## src/rtl/dl_rf_wr_arbiter.sv

```systemverilog
// Round-robin arbiter sharing one register-file write port among NUM_REQ writeback sources.
// Latency 1 (registered write, one-hot decoded enable); stall blocks every grant and freezes rr_ptr.
// Optional macro DL_RF_WR_ARB_X0_FILTER_EN: accepted writes to x0 never raise wr_valid/wr_en.
module dl_rf_wr_arbiter #(
  parameter int  NUM_REQ    = 2,
  parameter int  DATA_WIDTH = 32,
  localparam int ADDR_WIDTH = $clog2(32),
  localparam int IDW        = $clog2(NUM_REQ)
) (
  input  logic                          clk,
  input  logic                          rst,
  input  logic                          stall,
  input  logic [NUM_REQ-1:0]            req_valid,
  output logic [NUM_REQ-1:0]            req_ready,
  input  logic [NUM_REQ*ADDR_WIDTH-1:0] req_addr,
  input  logic [NUM_REQ*DATA_WIDTH-1:0] req_data,
  output logic                          wr_valid,
  output logic [ADDR_WIDTH-1:0]         wr_addr,
  output logic [DATA_WIDTH-1:0]         wr_data,
  output logic [31:0]                   wr_en,
  output logic [IDW-1:0]                grant_id
);

  logic [IDW-1:0]        r_rr_ptr;
  logic                  r_wr_valid;
  logic [ADDR_WIDTH-1:0] r_wr_addr;
  logic [DATA_WIDTH-1:0] r_wr_data;
  logic [31:0]           r_wr_en;
  logic [IDW-1:0]        r_grant_id;

  logic                  w_found;
  logic [IDW-1:0]        w_winner;
  logic [IDW:0]          w_idx;
  logic                  w_grant;
  logic [ADDR_WIDTH-1:0] w_sel_addr;
  logic [DATA_WIDTH-1:0] w_sel_data;
  logic                  w_present;
  logic [IDW-1:0]        w_ptr_next;

  // Scan from rr_ptr upward with wrap; w_idx is one bit wider so the wrap compare is exact.
  always_comb begin
    w_found  = 1'b0;
    w_winner = '0;
    w_idx    = '0;
    for (int k = 0; k < NUM_REQ; k++) begin
      w_idx = {1'b0, r_rr_ptr} + (IDW+1)'(k);
      if (w_idx >= (IDW+1)'(NUM_REQ)) begin
        w_idx = w_idx - (IDW+1)'(NUM_REQ);
      end
      for (int i = 0; i < NUM_REQ; i++) begin
        if (!w_found && (w_idx == (IDW+1)'(i)) && req_valid[i]) begin
          w_found  = 1'b1;
          w_winner = IDW'(i);
        end
      end
    end
  end

  always_comb begin
    w_sel_addr = '0;
    w_sel_data = '0;
    for (int i = 0; i < NUM_REQ; i++) begin
      if (w_winner == IDW'(i)) begin
        w_sel_addr = req_addr[i*ADDR_WIDTH +: ADDR_WIDTH];
        w_sel_data = req_data[i*DATA_WIDTH +: DATA_WIDTH];
      end
    end
  end

  assign w_grant    = w_found & ~stall & ~rst;
  assign req_ready  = w_grant ? (NUM_REQ'(1) << w_winner) : '0;
  assign w_ptr_next = (w_winner == IDW'(NUM_REQ-1)) ? '0 : w_winner + IDW'(1);

`ifdef DL_RF_WR_ARB_X0_FILTER_EN
  assign w_present = (w_sel_addr != '0);
`else
  assign w_present = 1'b1;
`endif

  always_ff @(posedge clk) begin
    if (rst) begin
      r_rr_ptr   <= '0;
      r_wr_valid <= 1'b0;
      r_wr_addr  <= '0;
      r_wr_data  <= '0;
      r_wr_en    <= '0;
      r_grant_id <= '0;
    end else if (w_grant) begin
      r_rr_ptr   <= w_ptr_next;
      r_wr_valid <= w_present;
      r_wr_addr  <= w_sel_addr;
      r_wr_data  <= w_sel_data;
      r_wr_en    <= w_present ? (32'd1 << w_sel_addr) : 32'd0;
      r_grant_id <= w_winner;
    end else begin
      r_wr_valid <= 1'b0;
      r_wr_en    <= '0;
    end
  end

  assign wr_valid = r_wr_valid;
  assign wr_addr  = r_wr_addr;
  assign wr_data  = r_wr_data;
  assign wr_en    = r_wr_en;
  assign grant_id = r_grant_id;

endmodule
```

## config.mk

```make
export PLATFORM = asap7
export DESIGN_NAME = dl_rf_wr_arbiter
export DESIGN_NICKNAME = d
export VERILOG_FILES = /design/src/rtl/dl_rf_wr_arbiter.sv
export SDC_FILE = /design/constraint.sdc
export NUM_CORES = 1
export LEC_CHECK = 0
export ABC_AREA = 1
export BUFFER_PORTS_ARGS = -buffer_cell BUFx3_ASAP7_75t_R
export CAP_MARGIN = 25
export CELL_PAD_IN_SITES_DETAIL_PLACEMENT = 2
export CELL_PAD_IN_SITES_GLOBAL_PLACEMENT = 2
export CORE_MARGIN = 1
export CORE_UTILIZATION = 28
export CORNER = TC
export DETAILED_ROUTE_END_ITERATION = 10
export PLACE_DENSITY_LB_ADDON = 0.15
export SYNTH_ARGS = -nofsm -noshare
export SYNTH_HDL_FRONTEND = slang
export SYNTH_SLANG_ARGS = --single-unit
```

## constraint.sdc

```tcl
# times in ps, capacitances in fF
create_clock -name clk -period 270 [get_ports clk]
set_input_delay 67.5 -clock clk [delete_from_list [all_inputs] [get_ports clk]]
set_output_delay 67.5 -clock clk [all_outputs]
set_load 1 [all_outputs]
```

## asap7_excerpts/config.mk

```make
# Some lines of asap7/config.mk
# A value set with ?= is a default, which the design's own settings replace.
export DONT_USE_CELLS          = *x1p*_ASAP7* *xp*_ASAP7*
export DONT_USE_CELLS          += SDF* ICG*
export IO_PLACER_H             ?= M4
export IO_PLACER_V             ?= M5
export PLACE_DENSITY ?= 0.60
export MIN_ROUTING_LAYER       ?= M2
export MIN_CLK_ROUTING_LAYER   ?= M4
export MAX_ROUTING_LAYER       ?= M7
```

## asap7_excerpts/tech.lef

```lef
# Some lines of asap7/lef/asap7_tech_1x_201209.lef
LAYER M2
  TYPE ROUTING ;
  DIRECTION HORIZONTAL ;
  WIDTH 0.018 ;
  PITCH 0.045 0.036 ;
END M2
LAYER M3
  TYPE ROUTING ;
  DIRECTION VERTICAL ;
  PITCH 0.036 ;
  WIDTH 0.018 ;
END M3
LAYER M4
  TYPE ROUTING ;
  DIRECTION HORIZONTAL ;
  PITCH 0.048 ;
  WIDTH 0.024 ;
END M4
LAYER M5
  TYPE ROUTING ;
  DIRECTION VERTICAL ;
  PITCH 0.048 ;
  WIDTH 0.024 ;
END M5
LAYER M6
  TYPE ROUTING ;
  DIRECTION HORIZONTAL ;
  PITCH 0.064 ;
  WIDTH 0.032 ;
END M6
LAYER M7
  TYPE ROUTING ;
  DIRECTION VERTICAL ;
  PITCH 0.064 ;
  WIDTH 0.032 ;
  TYPE ROUTING ;
  DIRECTION VERTICAL ;
END M7
# Some lines of asap7/lef/asap7sc7p5t_28_R_1x_220121a.lef
SITE asap7sc7p5t
  CLASS CORE ;
  SIZE 0.054 BY 0.270 ;
END asap7sc7p5t
```

## asap7_excerpts/setRC.tcl

```tcl
# Some lines of asap7/setRC.tcl
# kohm/um and fF/um, for estimates until the routed wires are extracted.
set_layer_rc -layer M2 -resistance 4.62311E-02 -capacitance 1.84542E-01
set_layer_rc -layer M3 -resistance 3.63251E-02 -capacitance 1.53955E-01
set_layer_rc -layer M4 -resistance 2.03083E-02 -capacitance 1.89434E-01
set_layer_rc -layer M5 -resistance 1.93005E-02 -capacitance 1.71593E-01
set_layer_rc -layer M6 -resistance 1.18619E-02 -capacitance 1.76146E-01
set_layer_rc -layer M7 -resistance 1.25311E-02 -capacitance 1.47030E-01
set_wire_rc -signal -resistance 3.23151E-02 -capacitance 1.73323E-01
set_wire_rc -clock -resistance 5.13971E-02 -capacitance 1.44549E-01
```

## asap7_excerpts/cells.lib

```liberty
/* An excerpt, not the whole library; the values are those that the flow read. Cells: for some kinds
   of gate, the type with the most instances after synthesis (run 1). Some cells of the worst setup
   path after layout (run 1) are included. Delay tables are given for some arcs of that path. All
   files have the units and conditions of the first. Everything else is left out. */
/* asap7/lib/NLDM/asap7sc7p5t_AO_RVT_TT_nldm_211120.lib.gz */
library (asap7sc7p5t_AO_RVT_TT_nldm_211120) {
  delay_model : table_lookup;
  capacitive_load_unit (1,ff);
  leakage_power_unit : "1pW";
  time_unit : "1ps";
  voltage_unit : "1V";
  input_threshold_pct_fall : 50;
  input_threshold_pct_rise : 50;
  nom_temperature : 25;
  nom_voltage : 0.7;
  output_threshold_pct_fall : 50;
  output_threshold_pct_rise : 50;
  slew_lower_threshold_pct_fall : 10;
  slew_lower_threshold_pct_rise : 10;
  slew_upper_threshold_pct_fall : 90;
  slew_upper_threshold_pct_rise : 90;
  operating_conditions (PVT_0P7V_25C) {
    process : 1;
    temperature : 25;
    voltage : 0.7;
  }
  cell (AO21x1_ASAP7_75t_R) {
    area : 0.08748;
    leakage_power () {
      value : 121.333;
    }
    pin (Y) {
      direction : output;
      function : "(A1 * A2) + (B)";
    }
    pin (A1) {
      direction : input;
      capacitance : 0.556025;
    }
    pin (A2) {
      direction : input;
      capacitance : 0.57002;
    }
    pin (B) {
      direction : input;
      capacitance : 0.570737;
    }
  }
}
/* asap7/lib/NLDM/asap7sc7p5t_INVBUF_RVT_TT_nldm_220122.lib.gz */
library (asap7sc7p5t_INVBUF_RVT_TT_nldm_211120) {
  lu_table_template (delay_template_7x7_x1) {
    variable_1 : input_net_transition;
    variable_2 : total_output_net_capacitance;
  }
  cell (BUFx3_ASAP7_75t_R) {
    area : 0.08748;
    pin (Y) {
      direction : output;
      function : "A";
      timing () {
        related_pin : "A";
        timing_sense : positive_unate;
        timing_type : combinational;
        cell_fall (delay_template_7x7_x1) {
          index_1 ("5, 10, 20, 40, 80, 160, 320");
          index_2 ("1.44, 2.88, 5.76, 11.52, 23.04, 46.08, 92.16");
          values ( \
            "16.6395, 18.8667, 22.6254, 29.2754, 41.9648, 67.0208, 116.975", \
            "18.3329, 20.5664, 24.3236, 30.9962, 43.6936, 68.7655, 118.733", \
            "22.0225, 24.2364, 27.9728, 34.4761, 47.1618, 72.2073, 122.171", \
            "28.2286, 30.5576, 34.4179, 41.1153, 53.6814, 78.6843, 128.637", \
            "36.802, 39.3076, 43.3931, 50.3196, 63.009, 88.0221, 137.98", \
            "48.5232, 51.374, 55.7983, 62.9923, 75.8811, 100.929, 150.946", \
            "64.3952, 67.6884, 72.6856, 80.5673, 93.6845, 118.575, 168.232" \
          );
        }
      }
    }
    pin (A) {
      direction : input;
      capacitance : 0.62959;
    }
  }
  cell (INVx1_ASAP7_75t_R) {
    area : 0.04374;
    leakage_power () {
      value : 51.1588;
    }
    pin (Y) {
      direction : output;
      function : "!A";
    }
    pin (A) {
      direction : input;
      capacitance : 0.619928;
    }
  }
}
/* asap7/lib/NLDM/asap7sc7p5t_SEQ_RVT_TT_nldm_220123.lib */
library (asap7sc7p5t_SEQ_RVT_TT_nldm_220123) {
  lu_table_template (delay_template_7x7) {
    variable_1 : input_net_transition;
    variable_2 : total_output_net_capacitance;
  }
  cell (DFFHQNx1_ASAP7_75t_R) {
    area : 0.2916;
    leakage_power () {
      value : 229.737;
    }
    pin (QN) {
      direction : output;
      function : "IQN";
      timing () {
        related_pin : "CLK";
        timing_sense : non_unate;
        timing_type : rising_edge;
        cell_fall (delay_template_7x7) {
          index_1 ("5, 10, 20, 40, 80, 160, 320");
          index_2 ("0.72, 1.44, 2.88, 5.76, 11.52, 23.04, 46.08");
          values ( \
            "45.3965, 50.6291, 58.9449, 71.3712, 92.0028, 130.155, 205.035", \
            "47.1353, 52.3665, 60.6831, 73.1098, 93.7363, 131.906, 206.78", \
            "50.4067, 55.6394, 63.9543, 76.3841, 97.0178, 135.181, 210.049", \
            "56.0443, 61.2689, 69.5821, 82.014, 102.663, 140.816, 215.688", \
            "63.7522, 69.0054, 77.3232, 89.7627, 110.403, 148.556, 223.446", \
            "74.2208, 79.4393, 87.7537, 100.194, 120.85, 159.017, 233.905", \
            "88.24, 93.4425, 101.744, 114.199, 134.848, 173.039, 247.907" \
          );
        }
      }
    }
    pin (CLK) {
      direction : input;
      capacitance : 0.474736;
    }
    pin (D) {
      direction : input;
      capacitance : 0.558822;
    }
    ff (IQN,IQNN) {
      clocked_on : "CLK";
      next_state : "!D";
    }
  }
}
/* asap7/lib/NLDM/asap7sc7p5t_SIMPLE_RVT_TT_nldm_211120.lib.gz */
library (asap7sc7p5t_SIMPLE_RVT_TT_nldm_211120) {
  lu_table_template (delay_template_7x7_x1) {
    variable_1 : input_net_transition;
    variable_2 : total_output_net_capacitance;
  }
  cell (NAND2x1_ASAP7_75t_R) {
    area : 0.08748;
    leakage_power () {
      value : 91.2355;
    }
    pin (Y) {
      direction : output;
      function : "(!A) + (!B)";
    }
    pin (A) {
      direction : input;
      capacitance : 0.990183;
    }
    pin (B) {
      direction : input;
      capacitance : 0.990331;
    }
  }
  cell (NAND2x2_ASAP7_75t_R) {
    area : 0.1458;
    pin (Y) {
      direction : output;
      function : "(!A) + (!B)";
      timing () {
        related_pin : "B";
        timing_sense : negative_unate;
        timing_type : combinational;
        cell_rise (delay_template_7x7_x1) {
          index_1 ("5, 10, 20, 40, 80, 160, 320");
          index_2 ("1.44, 2.88, 5.76, 11.52, 23.04, 46.08, 92.16");
          values ( \
            "8.55846, 11.6375, 17.5814, 29.141, 52.0179, 97.6616, 188.907", \
            "10.295, 13.3457, 19.2224, 30.8196, 53.7091, 99.3381, 190.594", \
            "13.4508, 16.9193, 22.8014, 34.3481, 57.3793, 103.087, 194.19", \
            "17.9853, 22.6464, 30.0821, 42.0118, 64.8345, 110.384, 201.503", \
            "24.4276, 30.8978, 40.9095, 56.0028, 79.8764, 125.16, 216.191", \
            "33.6499, 42.5444, 56.2274, 77.4247, 108.551, 155.981, 247.081", \
            "47.8284, 59.1631, 78.1231, 107.036, 149.713, 212.42, 307.624" \
          );
        }
      }
    }
    pin (A) {
      direction : input;
      capacitance : 1.92205;
    }
    pin (B) {
      direction : input;
      capacitance : 2.03952;
    }
  }
  cell (NOR3x1_ASAP7_75t_R) {
    area : 0.16038;
    leakage_power () {
      value : 93.686;
    }
    pin (Y) {
      direction : output;
      function : "(!A * !B * !C)";
    }
    pin (A) {
      direction : input;
      capacitance : 1.31584;
    }
    pin (B) {
      direction : input;
      capacitance : 1.27821;
    }
    pin (C) {
      direction : input;
      capacitance : 1.2352;
    }
  }
}
```

# [Cells and area after synthesis (run 1), for the excerpt's cell types]
[synth_cell_usage] lib_cell="NAND2x1" n=106 total_area_um2=9.273
[synth_cell_usage] lib_cell="INVx1" n=81 total_area_um2=3.543
[synth_cell_usage] lib_cell="DFFHQNx1" n=72 total_area_um2=20.995
[synth_cell_usage] lib_cell="AO21x1" n=36 total_area_um2=3.149
[synth_cell_usage] lib_cell="NOR3x1" n=32 total_area_um2=5.132
[synth_cell_usage] lib_cell="NAND2x2" n=2 total_area_um2=0.292
[synth_cell_usage] lib_cell="other types (17)" n=98 total_area_um2=11.562
[synth_cell_usage] lib_cell="total" n=427 total_area_um2=53.946

# [Worst setup path after layout (run 1), arc by arc]
# With extracted wires. A load is pins plus wire; the timer also models wire resistance, so a delay can differ from the table's value at that load.
[layout_path_start] path_type="flip-flop to output port" launch_clock_arrival_ps=64.9
[layout_path_arcs] lib_cell="DFFHQNx1" arc="CLK to QN" edge_in_out="rise to fall" input_wire_delay_ps=0.0 input_slew_ps=27.8 fanout=2 output_load_fF=2.78 cell_delay_ps=65.5
[layout_path_arcs] lib_cell="NAND2x2" arc="B to Y" edge_in_out="fall to rise" input_wire_delay_ps=0.2 input_slew_ps=34.7 fanout=2 output_load_fF=2.71 cell_delay_ps=20.5
[layout_path_arcs] lib_cell="NAND2x2" arc="A to Y" edge_in_out="rise to fall" input_wire_delay_ps=0.2 input_slew_ps=22.2 fanout=3 output_load_fF=4.08 cell_delay_ps=15.1
[layout_path_arcs] lib_cell="INVx3" arc="A to Y" edge_in_out="fall to rise" input_wire_delay_ps=0.5 input_slew_ps=22.9 fanout=2 output_load_fF=2.68 cell_delay_ps=12.7
[layout_path_arcs] lib_cell="NOR2x2" arc="A to Y" edge_in_out="rise to fall" input_wire_delay_ps=0.2 input_slew_ps=14.2 fanout=2 output_load_fF=1.64 cell_delay_ps=12.1
[layout_path_arcs] lib_cell="BUFx3" arc="A to Y" edge_in_out="fall to fall" input_wire_delay_ps=0.3 input_slew_ps=20.4 fanout=1 output_load_fF=1.64 cell_delay_ps=22.4
[layout_capture] arrival_ps=214.9 required_time_ps=202.5 path_slack_ps=-12.4

==> impl_metrics.toml, run 1 <==
[run_status]
status = "complete, but fails checks"
violations = "setup timing"

[critical_path]
critPathRequiredTime_ps = 203
cp-start-kind = "register"
crit_path_max_fanout = 3
r2r-start = "r_rr_ptr"
rr_worst_depth = 9
cp_data_arrival_time_ps = 215
reg2reg_slack_ps = 5
critPathKind = "register to output pin"
worstReg2RegEnd = "wr_addr[4]"
worstSetupEndpointType = "output pin"

[clock_network]
clkTransAtPathRegs_ps = 28
clkSinkCount = 72
cts_buffers = 9
cts-hold-fix-buffers = 0
cts_max_level = 3
cts-root-buf = "BUFx4"
cts_tree = "built"
insertion_delay_ps = 65
cts_buffer_depth = 2

[final_layout]
antenna_cells = 0
fillCellCount = 1165
ff_latch_area_um2 = 21.00
nNetsFinal = 671
multi_input_area_um2 = 26.64
area_delta_synth_final_pct = 36.38
drive_gt1_frac = 0.3618

[logic_synthesis]
synth_comb_area_leader = "simple AND/OR/NAND/NOR gates"
synth_compound_area_frac = 0.1597
synth_xor_area_frac = 0
yosysUniqueCellTypes = 23
syn_area_per_cell_um2 = 0.1263
synth.top_cell.area_share = 0.3892
syn_inst = 427
yosys.area_share.simple = 0.3319
yosysWarnings = 1
syn_area_um2 = 53.95
ys_ff_latch = 72
syn_nets = 506
ys_top_cells_by_count = "NAND2x1, INVx1, DFFHQNx1, AO21x1"
async_reset_ff_frac = 0
yosysTopAreaCell = "DFFHQNx1"
synthTopCellsByArea = "DFFHQNx1, NAND2x1, NOR3x1, AOI21x1, INVx1"
yosys.cell_count.top_type = "NAND2x1"
synth_fa_ha_area_frac = 0
synth.yosys.seq_area_share = 0.3892
ys.flop_type = "DFFHQNx1"

[place]
routabilityCongestion = 0.5386
port_buffers = 151
hpwl_mm = 1.059
dp_slack_ps = -14.78

[power_and_ir_drop]
power_density_mw_per_mm2 = 10560
power_leakage_nw = 67.54
vdd_ir_drop_max_uv = 2787

[floorplanning]
die_area_um2 = 252.2
pin_count = 152
coreArea_um2 = 190.4
die_h_um = 15.88
initial_utilization = 0.2834
die_w_um = 15.88
num_rows = 51

[sta]
min_period_ps = 282.4
slew_viol_final = 0
slew_headroom = 0.5141
whs_ps = 37.70
max_freq_mhz = 3541
setup_viol = 2
period_share = 1.046
worst_pin_slew_ps = 155.5
skew_ps = 4.302
rsz0062_at_grt = "yes"
hold_viol_final = 0
layout_setup_ws_ps = -12.38

[hold_path]
hold_depth = 4
min_from = "req_data[10]"
hold_path.class = "input pin to register"
whs_endpoint = "wr_data[10]"

[run]
max_cap_viol_count = 0

[routing]
viasPerCell = 5.581
num_vias = 3901
routed_wl_mm = 1.301
drcViolationCount = 0
antenna_left = 0
drt-pass1-iter-count = 2
drt_iter0_markers = 53
wire_per_inst_um = 1.861

[grt]
grtUsageTotal = 0.06558
grt_first_pass_wirelength_mm = 2.050
grt_start_max_net_pins = 37
grt_pass1_vias = 4240
overflow = 0
==> kinds of logic after synthesis <==
logic type	Yosys count
compound gates	83
buf+inv	110
flops	72
simple gates	162
==> per-stage QoR <==
stage               cell area [um^2]  total power, mW  setup TNS (ps)  cells    util
floorplan                      53.96           0.4446               0    427       -
global placement               69.94           0.5005          -13.72    676  0.3674
detailed placement             69.94           0.5019          -86.16    676  0.3674
CTS                            73.19           0.7848          -32.42    696  0.3845
global route                   73.57           0.8031          -49.97    699  0.3865
finish                         73.57           0.7771          -21.72    699  0.3865
==> what timing repair did <==
action                     CTS  global route
resized for setup            2             2
cloned                       0             0
setup endpoints to repair    3             2
setup buffers                4             3
pin swaps                    2             2
==> flip-flops by register name, indices dropped and copies added, names as in the netlist <==
signal and flops:
grant_id 1, r_rr_ptr 1, wr_en 32, wr_addr 5, wr_valid 1, wr_data 32
==> where the power goes <==
part	switching, mW	internal [mW]	leakage (nW)	total [mW]
combinational	0.0881	0.0719	48.3	0.160
sequential	0.00302	0.327	15.9	0.330
clock	0.139	0.148	3.29	0.287
total	0.230	0.547	67.5	0.777
==> area by class of cell <==
class	count	share of cell area
Multi-Input combinational cell	245	0.3621
Sequential cell	72	0.2854
Timing Repair Buffer	180	0.2220
Inverter	84	0.05172
Tap cell	102	0.04043
Clock buffer	11	0.02438
Clock inverter	5	0.01407
==> critical path: stages, from the launching register on <==
cell and delay (ps):
DFFHQNx1 65, NAND2x2 21, NAND2x2 15, INVx3 13
NOR2x2 12, BUFx3 22
==> cells in the final DEF (no fill, tap or decap), types with 3 or more instances in the layout <==
master and count:
AOI21x1 32, INVx1 81, OA21x2 9, AO21x1 36, BUFx3 171, BUFx6f 8
OAI21x1 4, NAND2x2 3, DFFHQNx1 72, NAND3x1 14, NOR3x1 32, NAND2x1 105
BUFx4 9
==> worst max path at each step <==
stage | slack (ps) | startpoint | endpoint | depth (start not counted)
6_report | -12 | r_rr_ptr | req_ready[0] | 5
5_1_grt | -24 | r_rr_ptr | req_ready[0] | 5
4_1_cts | -19 | r_rr_ptr | req_ready[0] | 5
3_5_place_dp | -15 | req_valid[0] | wr_addr[4] | 8
3_3_place_gp | -9 | req_valid[0] | wr_addr[4] | 8
2_1_floorplan | 1 | r_rr_ptr | wr_en[16] | 9
==> layer usage <==
metal  global-route usage  vias to the layer above  routed length (um)
M7                      0                        -                   0
M6                      0                        0                   0
M5                0.03570                        0                 104
M4                0.03913                       85                 143
M3                 0.1234                      200                 572
M2                 0.1260                     1980                 481
M1                      -                     1636                   -
Power figures use the tool's default switching activity.
==> run 2: changes to the inputs <==
--- a/config.mk
+++ b/config.mk
@@ -11,7 +11,7 @@
 export CELL_PAD_IN_SITES_DETAIL_PLACEMENT = 2
 export CELL_PAD_IN_SITES_GLOBAL_PLACEMENT = 2
 export CORE_MARGIN = 1
-export CORE_UTILIZATION = 28
+export CORE_UTILIZATION = 31
 export CORNER = TC
 export DETAILED_ROUTE_END_ITERATION = 10
 export PLACE_DENSITY_LB_ADDON = 0.15
==> constraint.sdc (replaced) <==
# times in ps, capacitances in fF
create_clock -name clk -period 310 [get_ports clk]
set_input_delay 77.5 -clock clk [delete_from_list [all_inputs] [get_ports clk]]
set_output_delay 77.5 -clock clk [all_outputs]
set_load 1 [all_outputs]
==> run 2 against run 1 <==
Net effect: the flow now finishes without violations; sequential share of layout area up 0.72 points; hold slack worse by 11 ps; clock skew down 0.34 ps; design area down 2.5%; die area down 8.5%; critical path depth unchanged; clock power down 23%; global-route usage up 0.46 points; highest routed layer unchanged; combinational power down 17%; flip-flop and latch count unchanged; power down 17%.
==> impl_metrics.toml, run 2 (synthesized netlist as in run 1, its figures left out) <==
[place]
port_buffers = 151
hpwl_mm = 1.044
placed_area_um2 = 69.12
routabilityCongestion = 0.5237

[floorplanning]
pin_count = 152
die_h_um = 15.19
coreArea_um2 = 170.1
initial_utilization = 0.3172
num_rows = 48
die_w_um = 15.19
die_area_um2 = 230.8

[grt]
grt_pass1_vias = 4247
use_m4 = 0.03795
overflow = 0
grt_first_pass_wirelength_mm = 2.011
grt_most_used_layer = "M3"
grt_start_max_net_pins = 34
grtUsageTotal = 0.07016
grtUsagem2 = 0.1268
use_m3 = 0.1367

[power_and_ir_drop]
p_switching_mw = 0.1911
vdd_ir_drop_max_uv = 2689
switching_share = 0.2976
power_frac_clock = 0.345
internal-power_mw = 0.4508
power_density_mw_per_mm2 = 8946
p_seq_frac = 0.448
combPwrFrac = 0.207
power_leakage_nw = 65.25

[clock_network]
clkTransAtPathRegs_ps = 26
insertion_delay_ps = 64
cts-hold-fix-buffers = 0
cts_tree = "built"
cts_buffers = 9
cts-root-buf = "BUFx4"
cts_max_level = 3
clkSinkCount = 72
cts_buffer_depth = 2

[sta]
min_period_ps = 296.7
hold_viol_final = 0
skew_ps = 3.963
whs_ps = 26.57
slew_headroom = 0.5574
setup_viol = 0
tns_ps = 0
max_freq_mhz = 3370
period_share = 0.9572
worst_pin_slew_ps = 141.6
slew_viol_final = 0
rsz0062_at_grt = "no"

[routing]
drt_iter0_markers = 30
wl_m2_um = 458
routed_wl_mm = 1.266
drt-pass1-iter-count = 2
m3_length_um = 574
wl_m4_um = 126
wire_per_inst_um = 1.848
viasPerCell = 5.582
drcViolationCount = 0
num_vias = 3824
antenna_left = 0

[critical_path]
crit_path_max_fanout = 4
worstSetupEndpointType = "output pin"
reg2reg_slack_ps = 55
cp_data_arrival_time_ps = 219
critPathRequiredTime_ps = 233
critPathKind = "register to output pin"
cp-start-kind = "register"

[final_layout]
antenna_cells = 0
nNetsFinal = 663
area_delta_synth_final_pct = 33.00
mostFrequentLayoutCell = "BUFx3"
final_core_utilization = 0.4219
drive_gt1_frac = 0.3514
layout_common_cells = "BUFx3, NAND2x1, INVx1"
fin_area_um2 = 71.75
fillCellCount = 1109

[run]
max_cap_viol_count = 0

[run_status]
status = "finished, final reports clean"

[hold_path]
hold_path.class = "input pin to register"
run 2: cell count changes in the layout (fill, tap and decap cells not counted), sizes merged:
cell     previous run  this run
CKINVDC             2         1
INV                87        88
BUF               191       183
run 2: area by class of cell:
class / instances / area [um^2] / area share
inverter: 84 / 3.805 / 0.05304
clock inverter: 5 / 0.7290 / 0.01016
clock buffer: 11 / 1.560 / 0.02174
multi-input combinational: 245 / 26.58 / 0.3705
tap: 96 / 2.799 / 0.03902
timing repair buffer: 172 / 15.28 / 0.2130
sequential: 72 / 21.00 / 0.2926
run 2: power groups by stage:
| stage | Clock (mW) | Sequential [mW] | Combinational, mW |
|---|---|---|---|
| floorplan | 0 | 0.299 | 0.0881 |
| global placement | 0 | 0.299 | 0.132 |
| detailed placement | 0 | 0.299 | 0.133 |
| CTS | 0.225 | 0.287 | 0.135 |
| global route | 0.235 | 0.288 | 0.141 |
| finish | 0.222 | 0.287 | 0.133 |
run 2: metrics by stage:
| step | power [mW] | worst slack (ps) | cells |
|---|---|---|---|
| after global routing | 0.6633 | 1.515 | 685 |
| after detailed placement | 0.4328 | 17.79 | 666 |
| final | 0.6419 | 13.26 | 685 |
| after floorplan | 0.3871 | 18.06 | 427 |
| after global placement | 0.4310 | 23.21 | 666 |
| after CTS | 0.6470 | 2.623 | 684 |
run 2: what timing repair did:
item	in CTS	in global routing
setup endpoints to repair	2	1
gates cloned	0	0
pin swaps	1	2
setup buffers	2	1
gates resized for setup	0	2
run 2: worst paths after layout:
path,startpoint,to,cells after the start
setup / recovery,r_rr_ptr,req_ready[0],5
setup reg to reg,r_rr_ptr,wr_data[7],8
hold reg to reg,grant_id,grant_id,1
hold / removal,rst,wr_data[25],2
run 2: worst max-delay path: stages (launching register included):
cell      delay (ps)
DFFHQNx1          65
NAND2x2           22
NAND2x2           17
INVx3             14
NOR2x2            13
BUFx3             22
run 2: per-layer routing:
layer / vias up / part of all wire
M7: - / 0
M6: 0 / 0
M5: 0 / 0.084
M4: 99 / 0.10
M3: 185 / 0.45
M2: 1920 / 0.36
M1: 1620 / -
==> run 3: changes to the inputs <==
--- a/config.mk
+++ b/config.mk
@@ -14,7 +14,7 @@
 export CORE_UTILIZATION = 31
 export CORNER = TC
 export DETAILED_ROUTE_END_ITERATION = 10
-export PLACE_DENSITY_LB_ADDON = 0.15
+export PLACE_DENSITY_LB_ADDON = 0.1
 export SYNTH_ARGS = -nofsm -noshare
 export SYNTH_HDL_FRONTEND = slang
 export SYNTH_SLANG_ARGS = --single-unit
==> run 3 against run 2 <==
Net effect: worst setup slack better by 1.4 ps; hold slack better by 21 ps; sequential power hardly changed; first-iteration DRC count is 3.3% higher; clock power is 12% higher; cell count is 0.29% lower; clock skew is 0.11 ps lower; flip-flop and latch count stayed put; core utilization is 0.23 points higher; power is 4.3% higher; largest cell class unchanged; largest power group unchanged.
==> impl_metrics.toml, run 3 (synthesized netlist as in run 1, its figures left out) <==
[run_status]
status = "finished, final reports clean"

[place]
hpwl_mm = 1.000
dp_slack_ps = 5.571
placed_area_um2 = 68.89
routabilityCongestion = 0.5410
port_buffers = 151

[hold_path]
hold_depth = 4
hold_path.class = "input pin to register"
whs_endpoint = "wr_data[0]"
min_from = "req_data[0]"

[final_layout]
mostFrequentLayoutCell = "BUFx3"
drive_gt1_frac = 0.3475
antenna_cells = 0
nNetsFinal = 661
area_delta_synth_final_pct = 33.73
layout_common_cells = "BUFx3, NAND2x1, INVx1"
fin_area_um2 = 72.14

[sta]
setup_viol = 0
worst_pin_slew_ps = 120.2
skew_ps = 3.855
rsz0062_at_grt = "no"
slew_headroom = 0.6242
min_period_ps = 295.4
max_freq_mhz = 3385
hold_viol_final = 0
tns_ps = 0
layout_setup_ws_ps = 14.62
period_share = 0.9528
slew_viol_final = 0

[routing]
viasPerCell = 5.665
drt_iter0_markers = 31
routed_wl_mm = 1.256
drcViolationCount = 0
wire_per_inst_um = 1.839
m3_length_um = 562
wl_m2_um = 458
wl_m4_um = 129
antenna_left = 0
num_vias = 3869
drt-pass1-iter-count = 2

[floorplanning]
pin_count = 152
initial_utilization = 0.3172
coreArea_um2 = 170.1
die_area_um2 = 230.8
num_rows = 48
die_w_um = 15.19
die_h_um = 15.19

[critical_path]
crit_path_max_fanout = 3
worstReg2RegEnd = "wr_en[24]"
critPathRequiredTime_ps = 233
cp-start-kind = "register"
worstSetupEndpointType = "output pin"
critPathKind = "register to output pin"
rr_worst_depth = 6
r2r-start = "r_rr_ptr"
reg2reg_slack_ps = 32
cp_data_arrival_time_ps = 218

[power_and_ir_drop]
p_total_mw = 0.6693
vdd_ir_drop_max_uv = 2530
power_leakage_nw = 65.59
power_density_mw_per_mm2 = 9277

[grt]
grtUsageTotal = 0.06953
grt_pass1_vias = 4202
grt_start_max_net_pins = 37
overflow = 0
grt_first_pass_wirelength_mm = 1.992

[clock_network]
clkTransAtPathRegs_ps = 28
cts_buffer_depth = 2
cts_max_level = 3
clkSinkCount = 72
insertion_delay_ps = 64
cts-root-buf = "BUFx4"
cts_tree = "built"
cts-hold-fix-buffers = 0
cts_buffers = 9

[run]
max_cap_viol_count = 0
## run 3: where the power goes
part | switching [mW] | internal, mW
clock network | 0.120 | 0.129
logic | 0.0748 | 0.0582
registers | 0.00264 | 0.285
## run 3: worst max path at each step
stage / start / endpoint / slack, ps / cells past startpoint
after floorplan: req_valid[1] / req_ready[0] / 18 / 6
after global placement: req_valid[1] / wr_en[27] / 12 / 7
after detailed placement: req_valid[1] / wr_en[18] / 6 / 7
after CTS: r_rr_ptr / req_ready[0] / 5 / 5
after global routing: r_rr_ptr / req_ready[0] / 0.7 / 5
final: r_rr_ptr / req_ready[0] / 15 / 5
## run 3: worst max-delay path, cell delays in order, from the launching register on
cell and delay [ps]:
DFFHQNx1 67, NAND2x2 16, NAND2x2 19, INVx2 13
NOR2x1 15, BUFx3 22
## run 3: repair_timing
action / 4_1_cts / 5_1_grt
endpoints found under the setup margin: 1 / 1
gates resized for setup: 0 / 0
setup buffers: 2 / 3
pin swaps: 1 / 1
## run 3: per-layer routing
metal / share of wire / track usage
M7: 0 / 0
M6: 0 / 0
M5: 0.084 / 0.04147
M4: 0.10 / 0.03968
M3: 0.45 / 0.1327
M2: 0.36 / 0.1291
## run 3: metrics by stage
| stage | hold slack [ps] | instances | utilization |
|---|---|---|---|
| after floorplan | 56.26 | 427 | - |
| after global placement | 59.11 | 662 | 0.4051 |
| after detailed placement | 59.04 | 662 | 0.4051 |
| after CTS | 44.87 | 680 | 0.4227 |
| after global routing | 43.56 | 683 | 0.4242 |
| final | 47.51 | 683 | 0.4242 |
## run 3: cell type report
cell class              count  area [um^2]
multi-input cells         245        26.52
flip-flops and latches     72        21.00
clock buffers              11        1.793
inverters                  84        3.791
clock inverters             5        1.021
well taps                  96        2.799
fillers                  1106        97.92
repair buffers            170        15.22
